`config.mk`:
```
export PLATFORM = asap7
export DESIGN_NAME = alu_operand_loader_flat
export DESIGN_NICKNAME = d
export VERILOG_FILES = /design/src/rtl/alu_operand_loader_pkg.sv /design/src/rtl/alu_operand_loader_if.sv /design/src/rtl/alu_operand_loader.sv /design/src/flat_wrapper.sv
export SDC_FILE = /design/constraint.sdc
export NUM_CORES = 1
export LEC_CHECK = 0
export BUFFER_PORTS_ARGS = -buffer_cell BUFx2_ASAP7_75t_R
export CAP_MARGIN = 10
export CORE_UTILIZATION = 55
export CORNER = TC
export DETAILED_ROUTE_END_ITERATION = 12
export MAX_ROUTING_LAYER = M5
export PLACE_DENSITY = 0.84
export RECOVER_POWER = 100
export SLEW_MARGIN = 10
export SYNTH_ARGS = -nofsm -noshare
export SYNTH_HDL_FRONTEND = slang
export SYNTH_SLANG_ARGS = --single-unit
```
`constraint.sdc`:
```
# times in ps, capacitances in fF
create_clock -name clk -period 610 [get_ports clk]
set_input_delay 30.5 -clock clk [delete_from_list [all_inputs] [get_ports clk]]
set_output_delay 30.5 -clock clk [all_outputs]
set_load 2 [all_outputs]
```
`src/rtl/alu_operand_loader_pkg.sv`:
```
// ============================================================================
// alu_operand_loader_pkg : shared state encodings, opcodes and control-word
//                          bit positions for the ALU operand loader.
// Revision: 1.0
// ============================================================================
`default_nettype none

package alu_operand_loader_pkg;

  typedef enum logic [1:0] {
    GET_A   = 2'd0,
    GET_B   = 2'd1,
    GET_CTL = 2'd2,
    ISSUE   = 2'd3
  } state_t;

  // Control-word layout: select in bit 0, opcode starting at bit 1.
  localparam int SEL_BIT = 0;
  localparam int OP_LSB  = 1;

  localparam logic [1:0] OPC_ADD = 2'd0;
  localparam logic [1:0] OPC_SUB = 2'd1;
  localparam logic [1:0] OPC_AND = 2'd2;
  localparam logic [1:0] OPC_OR  = 2'd3;

endpackage

`default_nettype wire

```
`src/rtl/alu_operand_loader_if.sv`:
```
// ============================================================================
// alu_operand_loader_if : input beat bus plus issued operand-set handshake.
// Revision: 1.0
// ============================================================================
`default_nettype none

interface alu_operand_loader_if
  import alu_operand_loader_pkg::*;
#(
  parameter int WIDTH = 4,
  parameter int OPW   = 2,
  parameter int CNTW  = 8
);

  logic             in_valid;
  logic             in_ready;
  logic [WIDTH-1:0] in_data;
  logic [WIDTH-1:0] op_a;
  logic [WIDTH-1:0] op_b;
  logic             op_sel;
  logic [OPW-1:0]   op_code;
  logic             op_valid;
  logic             op_ready;
  logic             busy;
  logic [CNTW-1:0]  op_count;

  // Loader side.
  modport slave (
    input  in_valid, in_data, op_ready,
    output in_ready, op_a, op_b, op_sel, op_code, op_valid, busy, op_count
  );

  // Environment side: upstream beat source and downstream consumer.
  modport master (
    output in_valid, in_data, op_ready,
    input  in_ready, op_a, op_b, op_sel, op_code, op_valid, busy, op_count
  );

endinterface

`default_nettype wire

```
`src/rtl/alu_operand_loader.sv`:
```
// ============================================================================
// alu_operand_loader : gathers A, B and control beats into a registered
//                      operand set and issues it with valid/ready.
// Revision: 1.0
// ============================================================================
`default_nettype none

module alu_operand_loader
  import alu_operand_loader_pkg::*;
#(
  parameter int WIDTH = 4,
  parameter int OPW   = 2,
  parameter int CNTW  = 8
)(
  input  logic                 clk,
  input  logic                 rst,
  alu_operand_loader_if.slave  bus
);

  state_t           r_state;
  logic [WIDTH-1:0] r_op_a;
  logic [WIDTH-1:0] r_op_b;
  logic             r_op_sel;
  logic [OPW-1:0]   r_op_code;
  logic [CNTW-1:0]  r_op_count;

  always_ff @(posedge clk) begin
    if (rst) begin
      r_state    <= GET_A;
      r_op_a     <= '0;
      r_op_b     <= '0;
      r_op_sel   <= 1'b0;
      r_op_code  <= '0;
      r_op_count <= '0;
    end else begin
      case (r_state)
        GET_A: begin
          if (bus.in_valid) begin
            r_op_a  <= bus.in_data;
            r_state <= GET_B;
          end
        end
        GET_B: begin
          if (bus.in_valid) begin
            r_op_b  <= bus.in_data;
            r_state <= GET_CTL;
          end
        end
        GET_CTL: begin
          // Control-word bits above the opcode field are dropped here.
          if (bus.in_valid) begin
            r_op_sel  <= bus.in_data[SEL_BIT];
            r_op_code <= bus.in_data[OP_LSB +: OPW];
            r_state   <= ISSUE;
          end
        end
        ISSUE: begin
          if (bus.op_ready) begin
            r_op_count <= r_op_count + CNTW'(1);
            r_state    <= GET_A;
          end
        end
        default: r_state <= GET_A;
      endcase
    end
  end

  // Handshake flags decode straight from the state register, so the input
  // bus is stalled exactly while the operand set is being offered.
  assign bus.in_ready = (r_state != ISSUE);
  assign bus.op_valid = (r_state == ISSUE);
  assign bus.busy     = (r_state != GET_A);

  assign bus.op_a     = r_op_a;
  assign bus.op_b     = r_op_b;
  assign bus.op_sel   = r_op_sel;
  assign bus.op_code  = r_op_code;
  assign bus.op_count = r_op_count;

endmodule

`default_nettype wire

```
`src/flat_wrapper.sv`:
```
// flat-port wrapper written by rule: the top's interface ports become plain ports
module alu_operand_loader_flat import alu_operand_loader_pkg::*;
#(
  parameter int WIDTH = 4,
  parameter int OPW   = 2,
  parameter int CNTW  = 8
)
  (clk, rst, bus_in_valid, bus_in_data, bus_op_ready, bus_in_ready, bus_op_a, bus_op_b, bus_op_sel, bus_op_code, bus_op_valid, bus_busy, bus_op_count);
  alu_operand_loader_if #(.WIDTH(WIDTH), .OPW(OPW), .CNTW(CNTW)) bus_i ();
  input  logic clk;
  input  logic rst;
  input wire logic [$bits(bus_i.in_valid)-1:0] bus_in_valid;
  input wire logic [$bits(bus_i.in_data)-1:0] bus_in_data;
  input wire logic [$bits(bus_i.op_ready)-1:0] bus_op_ready;
  output wire logic [$bits(bus_i.in_ready)-1:0] bus_in_ready;
  output wire logic [$bits(bus_i.op_a)-1:0] bus_op_a;
  output wire logic [$bits(bus_i.op_b)-1:0] bus_op_b;
  output wire logic [$bits(bus_i.op_sel)-1:0] bus_op_sel;
  output wire logic [$bits(bus_i.op_code)-1:0] bus_op_code;
  output wire logic [$bits(bus_i.op_valid)-1:0] bus_op_valid;
  output wire logic [$bits(bus_i.busy)-1:0] bus_busy;
  output wire logic [$bits(bus_i.op_count)-1:0] bus_op_count;
  assign bus_i.in_valid = bus_in_valid;
  assign bus_i.in_data = bus_in_data;
  assign bus_i.op_ready = bus_op_ready;
  assign bus_in_ready = bus_i.in_ready;
  assign bus_op_a = bus_i.op_a;
  assign bus_op_b = bus_i.op_b;
  assign bus_op_sel = bus_i.op_sel;
  assign bus_op_code = bus_i.op_code;
  assign bus_op_valid = bus_i.op_valid;
  assign bus_busy = bus_i.busy;
  assign bus_op_count = bus_i.op_count;
  alu_operand_loader #(.WIDTH(WIDTH), .OPW(OPW), .CNTW(CNTW)) u_core (.clk(clk), .rst(rst), .bus(bus_i));
endmodule
```
After elaboration in Yosys (flattened, before gate mapping) --
Cells that the tools add are included.
Word-level totals: bits in registers 21, bits of input ports 8, output and inout port bits 22, word-level logic and storage cells 27
Cells by class: $add $sub $neg 1, equality and inequality tests 8, muxes and demuxes 5, reductions and logical operators 7
Operators by type and width (count):
- $ne 2x2->1 const B | 5
- $add 8x1->8 const B | 1
- $mux 2 | 4
- $pmux 2 s4 | 1
- $reduce_and 2->1 | 4
- $eq 2x2->1 const B | 2
- $reduce_and 4->1 | 1
- $eq 2x1->1 const B | 1
- $logic_not 2->1 | 1
- $reduce_bool 2->1 | 1

Logic depth before layout (Yosys ltp) --
Gate-level depths: netlist of the first run.
word-level depth 3, mapped depth 5, depth with buffers taken out 4

Worst setup path after synthesis of the first run --
Ideal clock, no wire load.
path type reg-to-reg, start reg u_core.r_state[0], end reg u_core.r_op_count[7] (netlist: u_core.bus.op_count[7]), library setup time 20.2 ps, arrival time 227.0 ps, data required time 589.8 ps, path slack 362.9 ps, cell stages (with the launch flop) 6, path buffers 1, clock period less this slack 247.1 ps, path through DFFHQNx1 -> OR2x2 -> BUFx6f -> OR5x1 -> OAI21x1 -> AND3x2
Between the ends: cells in the longest elaborated chain, start to end 2
Ends and longest elaborated chain:
- start: declaration | RTL line alu_operand_loader.sv:20 | state_t r_state;
- start signal: assignment | RTL line alu_operand_loader.sv:29 | r_state <= GET_A;
- start signal: assignment | RTL line alu_operand_loader.sv:40 | r_state <= GET_B;
- start signal: assignment | RTL line alu_operand_loader.sv:46 | r_state <= GET_CTL;
- $eq 2x2->1 | RTL line alu_operand_loader.sv:36 | case (r_state)
- $reduce_and 2->1 (no source line)
- end signal: assignment | RTL line alu_operand_loader.sv:59 | r_op_count <= r_op_count + CNTW'(1);
- end: declaration | RTL line alu_operand_loader.sv:25 | logic [CNTW-1:0] r_op_count;
Every way passes these cells. A chain may end at the register's enable or synchronous reset.

Worst setup path after layout of the first run --
Same ends and word-level chain as after synthesis.

==> results of run 1 <==
-- layer usage --
metal  share of wire, %  GRT usage [%]  wire [µm]
M2                   46           15.2         98
M3                   43           9.56         93
M4                  6.5           2.06         14
M5                  3.7           1.84          8
M6                    0              -          0
M7                    0              -          0
-- critical path: stages, from the launching register on --
cell and delay, ps:
DFFHQNx1 77, OR2x2 42, OR5x1 66, OAI21x1 18, AND3x2 29
-- worst min-delay path by stage --
stage,endpoint,slack (ps),depth (start not counted)
global placement,u_core.r_state[0],46,2
finish,u_core.r_state[0],6,3
CTS,u_core.r_state[0],5,3
detailed placement,u_core.r_state[0],46,2
global route,u_core.r_state[0],3,3
floorplan,u_core.r_state[0],28,1
-- cell type report --
class / instances / area share, %
Multi-Input combinational cell: 56 / 34.9
Inverter: 24 / 6.42
Clock buffer: 4 / 1.78
Sequential cell: 21 / 37.5
Tap cell: 34 / 6.07
Timing Repair Buffer: 30 / 13.4
-- synthesized netlist by cell type (all sizes together) --
library cell	instances
OR4	2
NAND2	14
XNOR2	2
OA21	1
OA211	12
AOI21	1
AND3	5
OR5	2
OR3	3
INV	24
OAI21	5
AO21	2
BUF	5
NOR2	1
AND2	3
DFFHQN	21
OR2	3
-- placed cells by master (no fill, tap or decap) --
master / count
OR3x1: 3
AND2x2: 3
OR4x1: 2
AOI21x1: 1
AO21x1: 2
NOR2x1: 1
OA21x2: 1
AND3x2: 1
DFFHQNx1: 21
INVx1: 24
OR2x2: 3
OR5x1: 2
XNOR2x2: 1
OA211x2: 12
AND3x1: 4
XNOR2x1: 1
OAI21x1: 5
NAND2x1: 14
BUFx2: 34
-- cells by family after synthesis --
kind of cell / Yosys count / share of synthesized area (%)
xor+xnor: 2 / 2.52
compound gates: 21 / 17.9
buf+inv: 29 / 11.2
flops: 21 / 46.0
simple gates: 33 / 22.5
-- registers in the layout, summed over array words and instances, names as in the netlist --
register	flops
u_core.bus.op_a	4
u_core.bus.op_code	2
u_core.bus.op_count	8
u_core.r_state	2
u_core.bus.op_b	4
u_core.bus.op_sel	1
-- repair_timing --
action,4_1_cts,5_1_grt
setup buffers,0,0
resized for setup,0,0
endpoints found under the setup margin,0,0
hold buffers,1,0
hold endpoints to repair,1,0
-- where the power goes --
part	switching, mW	internal, mW	total, mW
Combinational	0.00557	0.00562	0.0112
Sequential	0.00158	0.0428	0.0444
Clock	0.0118	0.00671	0.0185
-- per-stage QoR --
| step | cells | setup WS, ps | total power [mW] |
|---|---|---|---|
| finish | 169 | 366 | 0.0741 |
| detailed placement | 164 | 367 | 0.0574 |
| global route | 169 | 359 | 0.0762 |
| global placement | 164 | 371 | 0.0572 |
| CTS | 169 | 365 | 0.0748 |
| floorplan | 106 | 363 | 0.0542 |
==> out/metrics.csv, run 1 <==
metric,value,unit
Max VDD drop,0.00195,V
worst hold path startpoint,rst,
syn nets,114,
Max Clk Rate,4110,MHz
Yosys top cell area share,46.0,%
Worst Setup EP,u_core.bus.op_count[7],
fin area,16.3,µm²
critical path arrival,278,ps
Post-Route WL,214,µm
Clock transition at path regs,33,ps
largest net degree at the start of global routing,21,
Fin Setup TNS,0,ps
std cell rows,17,
Die W,6.92,µm
"Hold Vio Cnt, Final",0,
post-place instance area,16.0,µm²
Final Setup Violations,0,
Core ar.,22.3,µm²
CTS buffer count,3,
Worst EP required,644,ps
Worst Tran Pin Value,123,ps
global-route wire length before repair,374,µm
vias in the first global route,870,
Power Density,4540,mW/mm²
CP Launch Point,u_core.r_state[0],
CP Launch Type,flop,
RSZ-0062 raised after global routing,no,
die area,47.9,µm²
sequential cell area,6.12,µm²
worst flop-to-flop path startpoint,u_core.r_state[0],
Final Util,73.3,%
Crit. End Element,flop,
I/O Buffers,29,
Max Cap Viol,0,
Post-DRT Antenna Nets,0,
Post-Syn Instances,106,
clk root buf,BUFx2,
number of synthesized register bits,21,
H-tree depth,1,
Global Route Usage Sum,7.56,%
top post-synthesis cells by area,"DFFHQNx1, OA211x2, NAND2x1",
status,"finished, final reports clean",
FF-to-FF setup slack,366,ps
clk buf depth,2,
slew margin rel.,61.5,%
final max-slew violation count,0,
Ports,30,
final period utilization,39.9,%
r2r endpoint,u_core.bus.op_count[7],
Vias,952,
sequential share of the synthesized area,46.0,%
GRT overflow,0,
vias per inst,5.63,
Initial Utilization,59.7,%
area of the mapped netlist,13.3,µm²
TritonCTS clock tree,built,
Reg2Reg Depth,4,
First-pass DRT Iterations,2,
Tmin final,244,ps
"area leader, netlist",DFFHQNx1,
multi-input logic area,5.70,µm²
Detailed Place HPWL,169,µm
die height,6.92,µm
Nets,144,
Hold WS,6.30,ps
initial drt markers,24,
P&R area growth vs syn,22.8,%
Max Clock Skew,2.91,ps
Skew-Pair Late Insertion Delay,45,ps
critical path class,reg2reg,
WL per Instance,1.27,µm
global placement routability congestion,0.540,
share of cells above drive strength 1,40.7,%
clock tree sinks,21,
antenna cells,0,
syn_area_per_cell,0.126,µm²
DRC errors left,0,
Yosys cell types,20,
worst hold path class,in2reg,
Critical Path Fanout Max,7,
Pleak,14.6,nW
fill cell count,119,
synth warn,1,
No activity file was read; power rests on OpenSTA's default activity.
==> run 2: changes to the inputs <==
--- a/config.mk
+++ b/config.mk
@@ -7,11 +7,11 @@
 export LEC_CHECK = 0
 export BUFFER_PORTS_ARGS = -buffer_cell BUFx2_ASAP7_75t_R
 export CAP_MARGIN = 10
-export CORE_UTILIZATION = 55
+export CORE_UTILIZATION = 46
 export CORNER = TC
 export DETAILED_ROUTE_END_ITERATION = 12
 export MAX_ROUTING_LAYER = M5
-export PLACE_DENSITY = 0.84
+export PLACE_DENSITY = 0.75
 export RECOVER_POWER = 100
 export SLEW_MARGIN = 10
 export SYNTH_ARGS = -nofsm -noshare
==> constraint.sdc (replaced) <==
# times in ps, capacitances in fF
create_clock -name clk -period 200 [get_ports clk]
set_input_delay 10 -clock clk [delete_from_list [all_inputs] [get_ports clk]]
set_output_delay 10 -clock clk [all_outputs]
set_load 2 [all_outputs]
==> run 2 against run 1 <==
  * The run now ends with negative setup slack unresolved
  * Sequential share of layout area is 3.7 points lower
  * Cell area is 11% higher
  * Clock skew is 0.90 ps higher
  * Count of clock-buffer cells in the layout stayed put
  * Cell count is 13% higher
  * Combinational power grew to 3.8 times the previous value
  * Via count is 5.5% higher
  * Register-to-register slack worse by 380 ps
  * Flip-flop and latch count stayed put
  * Hold slack worse by 3.3 ps
  * Critical path type unchanged
  * Largest power group unchanged
==> out/metrics.csv, run 2 (synthesis results as in run 1) <==
metric,value,unit,change
slew margin rel.,62.9,%,was 61.5%
H-tree depth,1,,unchanged
"commonest non-fill, non-tap cells in the layout","BUFx2, INVx1, DFFHQNx1, NAND2x1, OA211x2",,unchanged
share of cells above drive strength 1,50.3,%,was 40.7%
Nets,162,,was 144
Die W,7.38,µm,was 6.92 µm
die height,7.38,µm,was 6.92 µm
stages on the worst setup path,4,,unchanged
initial drt markers,13,,was 24
Worst Tran Pin Value,119,ps,was 123 ps
Max Cap Viol,0,,unchanged
Post-DRT Antenna Nets,0,,unchanged
setup slack at placement,-15.1,ps,was 367 ps
critical path arrival,252,ps,was 278 ps
crit path cell chain,"OR4x1, OR5x1, OAI21x1, AND3x2",,"was OR2x2, OR5x1, OAI21x1, AND3x2"
CTS buffer count,3,,unchanged
Reg2Reg Depth,4,,unchanged
sequential cell area,6.12,µm²,unchanged
max reg flops,8,,unchanged
Worst Path Buf+Inv,0,,unchanged
antenna cells,0,,unchanged
die area,54.4,µm²,was 47.9 µm²
WL per Instance,1.27,µm,about the same
Core ar.,27.4,µm²,was 22.3 µm²
critical path class,reg2reg,,unchanged
Global Route Usage Sum,7.97,%,was 7.56%
std cell rows,19,,was 17
Clock transition at path regs,35,ps,was 33 ps
"Hold Vio Cnt, Final",0,,unchanged
WL M3,113,µm,was 93 µm
Power Density,12900,mW/mm²,was 4540 mW/mm²
Initial Utilization,48.5,%,was 59.7%
GRT overflow,0,,unchanged
Cells after DPL,176,,was 164
hold path depth,4,,was 3
Tmin final,217,ps,was 244 ps
largest net degree at the start of global routing,21,,unchanged
Skew-Pair Late Insertion Delay,47,ps,was 45 ps
CP max stage cell,DFFHQNx1,,unchanged
vias per inst,5.26,,was 5.63
CP Launch Type,flop,,unchanged
I/O Buffers,29,,unchanged
Max VDD drop,0.00721,V,was 0.00195 V
status,"complete, but fails checks",,"was finished, final reports clean"
Final Setup Violations,6,,was 0
"delay-heaviest family, CP",simple AND/OR/NAND/NOR gates,,unchanged
final period utilization,108,%,was 39.9%
Max Clk Rate,4610,MHz,was 4110 MHz
global-route wire length before repair,413,µm,was 374 µm
Post-Route WL,242,µm,was 214 µm
P&R area growth vs syn,36.1,%,was 22.8%
RSZ-0062 raised after global routing,yes,,was no
clk root buf,BUFx2,,unchanged
Crit. End Element,flop,,unchanged
clock tree sinks,21,,unchanged
DRC errors left,0,,unchanged
post-place instance area,16.8,µm²,was 16.0 µm²
Pleak,17.6,nW,was 14.6 nW
violated checks,negative setup slack,,
Critical Path Fanout Max,3,,was 7
fin area,18.1,µm²,was 16.3 µm²
vias in the first global route,1010,,was 870
global placement routability congestion,0.550,,was 0.540
Max Clock Skew,3.81,ps,was 2.91 ps
Final WS setup,-16.8,ps,was 366 ps
final max-slew violation count,0,,unchanged
TritonCTS clock tree,built,,unchanged
worst hold path class,in2reg,,unchanged
Worst EP required,235,ps,was 644 ps
Detailed Place HPWL,181,µm,was 169 µm
Vias,1004,,was 952
Routed M2 length,90,µm,was 98 µm
"Largest stage delay, worst path",61,ps,was 77 ps
final total power,0.234,mW,was 0.0741 mW
Layout Cells excl Fill,191,,was 169
M4 wire length,24,µm,was 14 µm
Ports,30,,unchanged
multi-input logic area,5.77,µm²,was 5.70 µm²
fill cell count,176,,was 119
First-pass DRT Iterations,2,,unchanged
clk buf depth,2,,unchanged
"most common cell after layout, fill and taps aside",BUFx2,,unchanged
run 2: worst min-delay path, stage by stage:
cell and delay [ps]:
BUFx2 17, NAND2x1 13, OA21x2 19, NOR2x1 9
run 2: worst paths after layout:
| kind | to | slack, ps | from |
|---|---|---|---|
| worst min register to register | u_core.bus.op_count[6] | 67 | u_core.bus.op_count[6] |
| worst max-delay path | u_core.bus.op_count[7] | -17 | u_core.bus.op_count[2] |
| worst max register to register | u_core.bus.op_count[7] | -17 | u_core.bus.op_count[2] |
| worst min-delay path | u_core.r_state[0] | 3 | bus_in_valid |
run 2: per-stage QoR:
step | TNS [ps] | utilization (%) | hold WS (ps)
final | -41.7 | 66.1 | 3.01
after global routing | -87.7 | 66.1 | 1.78
after CTS | -38.4 | 65.3 | 0.833
after detailed placement | -70.5 | 61.2 | 27.0
after global placement | -46.6 | 61.2 | 25.7
after floorplan | -181 | - | 7.17
run 2: metal layers:
metal	part of all wire [%]	vias to the layer above	global-route usage [%]
M1	-	432	-
M2	37	493	12.1
M3	47	63	12.6
M4	9.9	16	2.47
M5	5.0	0	2.77
M6	0	0	-
M7	0	-	-
run 2: final cells by class:
type | instances | area share [%]
clock buffer | 4 | 1.61
inverter | 24 | 6.03
multi-input combinational | 56 | 31.9
sequential | 21 | 33.8
tap | 38 | 6.11
timing repair buffer | 48 | 20.6
run 2: repair_timing:
| item | 4_1_cts | 5_1_grt |
|---|---|---|
| resized for setup | 3 | 8 |
| endpoints found under the hold margin | 13 | 0 |
| hold buffers | 7 | 0 |
| pin swaps | 4 | 5 |
| setup buffers | 3 | 1 |
| endpoints found under the setup margin | 9 | 11 |
run 2: power by group:
group	internal, mW	leakage [nW]	switching [mW]
Sequential	0.131	4.66	0.00360
Combinational	0.0223	12.6	0.0202
Clock	0.0205	0.273	0.0367
Total	0.173	17.6	0.0605
==> run 3: changes to the inputs <==
--- a/config.mk
+++ b/config.mk
@@ -6,13 +6,15 @@
 export NUM_CORES = 1
 export LEC_CHECK = 0
 export BUFFER_PORTS_ARGS = -buffer_cell BUFx2_ASAP7_75t_R
-export CAP_MARGIN = 10
+export CAP_MARGIN = 5
+export CORE_MARGIN = 1.5
 export CORE_UTILIZATION = 46
 export CORNER = TC
 export DETAILED_ROUTE_END_ITERATION = 12
 export MAX_ROUTING_LAYER = M5
 export PLACE_DENSITY = 0.75
 export RECOVER_POWER = 100
+export SKIP_LAST_GASP = 1
 export SLEW_MARGIN = 10
 export SYNTH_ARGS = -nofsm -noshare
 export SYNTH_HDL_FRONTEND = slang
==> run 3 against run 2 <==
  * Utilization down 0.80 points
  * Cell area down 1.2%
  * Global-route usage down 2.0 points
  * The run still ends with negative setup slack unresolved
==> out/metrics.csv, run 3 (synthesis results as in run 1) <==
metric,value,unit,change
status,"complete, but fails checks",,unchanged
worst hold path class,in2reg,,unchanged
Post-DRT Antenna Nets,0,,unchanged
critical path class,reg2reg,,unchanged
Fin Setup TNS,-28.1,ps,was -41.7 ps
vias per inst,5.33,,was 5.26
violated checks,negative setup slack,,unchanged
Sw Share,25.3,%,was 25.9%
final period utilization,107,%,was 108%
"Hold Vio Cnt, Final",0,,unchanged
CP Launch Type,flop,,unchanged
Max Clk Rate,4690,MHz,was 4610 MHz
Post-Route WL,252,µm,was 242 µm
Initial Utilization,48.5,%,unchanged
largest net degree at the start of global routing,21,,unchanged
global-route wire length before repair,417,µm,was 413 µm
Final WS setup,-13.2,ps,was -16.8 ps
"most common cell after layout, fill and taps aside",BUFx2,,unchanged
die height,8.38,µm,was 7.38 µm
"commonest non-fill, non-tap cells in the layout","BUFx2, INVx1, DFFHQNx1, NAND2x1, OA211x2",,unchanged
Critical Path Fanout Max,3,,unchanged
Clock transition at path regs,34,ps,was 35 ps
Core ar.,27.4,µm²,unchanged
critical path arrival,247,ps,was 252 ps
clk root buf,BUFx2,,unchanged
GRT overflow,0,,unchanged
share of cells above drive strength 1,48.3,%,was 50.3%
Worst EP required,234,ps,was 235 ps
DRC errors left,0,,unchanged
antenna cells,0,,unchanged
std cell rows,19,,unchanged
Max VDD drop,0.00774,V,was 0.00721 V
Pleak,17.1,nW,was 17.6 nW
slew margin rel.,62.4,%,was 62.9%
Crit. End Element,flop,,unchanged
vias in the first global route,1003,,was 1010
sequential cell area,6.12,µm²,unchanged
cell-internal power,0.173,mW,about the same
post-CTS setup buffers,0,,was 3
WL per Instance,1.33,µm,was 1.27 µm
WL M3,111,µm,was 113 µm
Skew-Pair Late Insertion Delay,46,ps,was 47 ps
fill cell count,162,,was 176
RSZ-0062 raised after global routing,yes,,unchanged
FF-to-FF setup slack,-13,ps,was -17 ps
clk buf depth,2,,unchanged
Nets,160,,was 162
Global Route Usage Sum,6.00,%,was 7.97%
Seq pwr share,57.9,%,was 57.4%
P&R area growth vs syn,34.5,%,was 36.1%
First-pass DRT Iterations,4,,was 2
clock power share,24.1,%,was 24.5%
Vias,1007,,was 1004
initial drt markers,13,,unchanged
Combinational Power Share,17.9,%,was 18.1%
Max Clock Skew,3.53,ps,was 3.81 ps
M4 wire length,25,µm,was 24 µm
global placement routability congestion,0.575,,was 0.550
hold path depth,4,,unchanged
clock tree sinks,21,,unchanged
Routed M2 length,98,µm,was 90 µm
setup slack at placement,-13.8,ps,was -15.1 ps
I/O Buffers,29,,unchanged
TritonCTS clock tree,built,,unchanged
Final Setup Violations,4,,was 6
Max Cap Viol,0,,unchanged
max reg flops,8,,unchanged
Die W,8.38,µm,was 7.38 µm
Detailed Place HPWL,197,µm,was 181 µm
die area,70.2,µm²,was 54.4 µm²
Ports,30,,unchanged
Worst Tran Pin Value,120,ps,was 119 ps
net switching power,0.0586,mW,was 0.0605 mW
CTS buffer count,3,,unchanged
Tmin final,213,ps,was 217 ps
Power Density,12900,mW/mm²,about the same
Reg2Reg Depth,4,,unchanged
multi-input logic area,5.80,µm²,was 5.77 µm²
H-tree depth,1,,unchanged
final max-slew violation count,0,,unchanged
-- run 3: per-layer routing --
layer,global-route usage (%),vias up,part of all wire (%)
M4,1.83,15,9.9
M6,-,0,0
M2,10.1,518,39
M3,8.41,47,44
M5,2.34,0,6.7
M1,-,427,-
M7,-,-,0
-- run 3: repair_timing --
| item | 4_1_cts | 5_1_grt |
|---|---|---|
| setup endpoints to repair | 7 | 12 |
| gates resized for setup | 3 | 3 |
| pin swaps | 1 | 0 |
| hold endpoints to repair | 13 | 0 |
| hold buffers | 7 | 0 |
-- run 3: final timing paths --
kind | from | end
setup / recovery | u_core.bus.op_count[1] | u_core.bus.op_count[7]
hold / removal | rst | u_core.r_state[0]
setup reg to reg | u_core.bus.op_count[1] | u_core.bus.op_count[7]
hold reg to reg | u_core.bus.op_count[6] | u_core.bus.op_count[6]
-- run 3: power groups by stage --
| stage | sequential (mW) | clock (mW) | combinational, mW |
|---|---|---|---|
| finish | 0.134 | 0.0559 | 0.0415 |
| global route | 0.134 | 0.0608 | 0.0438 |
| CTS | 0.134 | 0.0573 | 0.0407 |
| detailed placement | 0.140 | 0 | 0.0380 |
| global placement | 0.140 | 0 | 0.0375 |
| floorplan | 0.141 | 0 | 0.0249 |
-- run 3: layout make-up --
class | instances | area share [%]
Clock buffer | 4 | 1.63
Inverter | 24 | 5.94
Multi-Input combinational cell | 56 | 32.4
Sequential cell | 21 | 34.2
Tap cell | 38 | 6.19
Timing Repair Buffer | 46 | 19.6
-- run 3: critical path: stages, from the launching register on --
cell      delay, ps
DFFHQNx1         60
OR4x1            40
OR5x1            57
OAI21x1          15
AND3x2           29
-- run 3: through the flow --
step	instances	total power, mW	cell area [µm²]	hold slack (ps)	util [%]
after CTS	189	0.232	17.8	2.06	65.0
after global routing	189	0.239	17.9	1.88	65.3
after global placement	178	0.177	17.0	25.6	61.9
after floorplan	106	0.165	13.3	7.17	-
final	189	0.232	17.9	2.59	65.3
after detailed placement	178	0.178	17.0	27.4	61.9
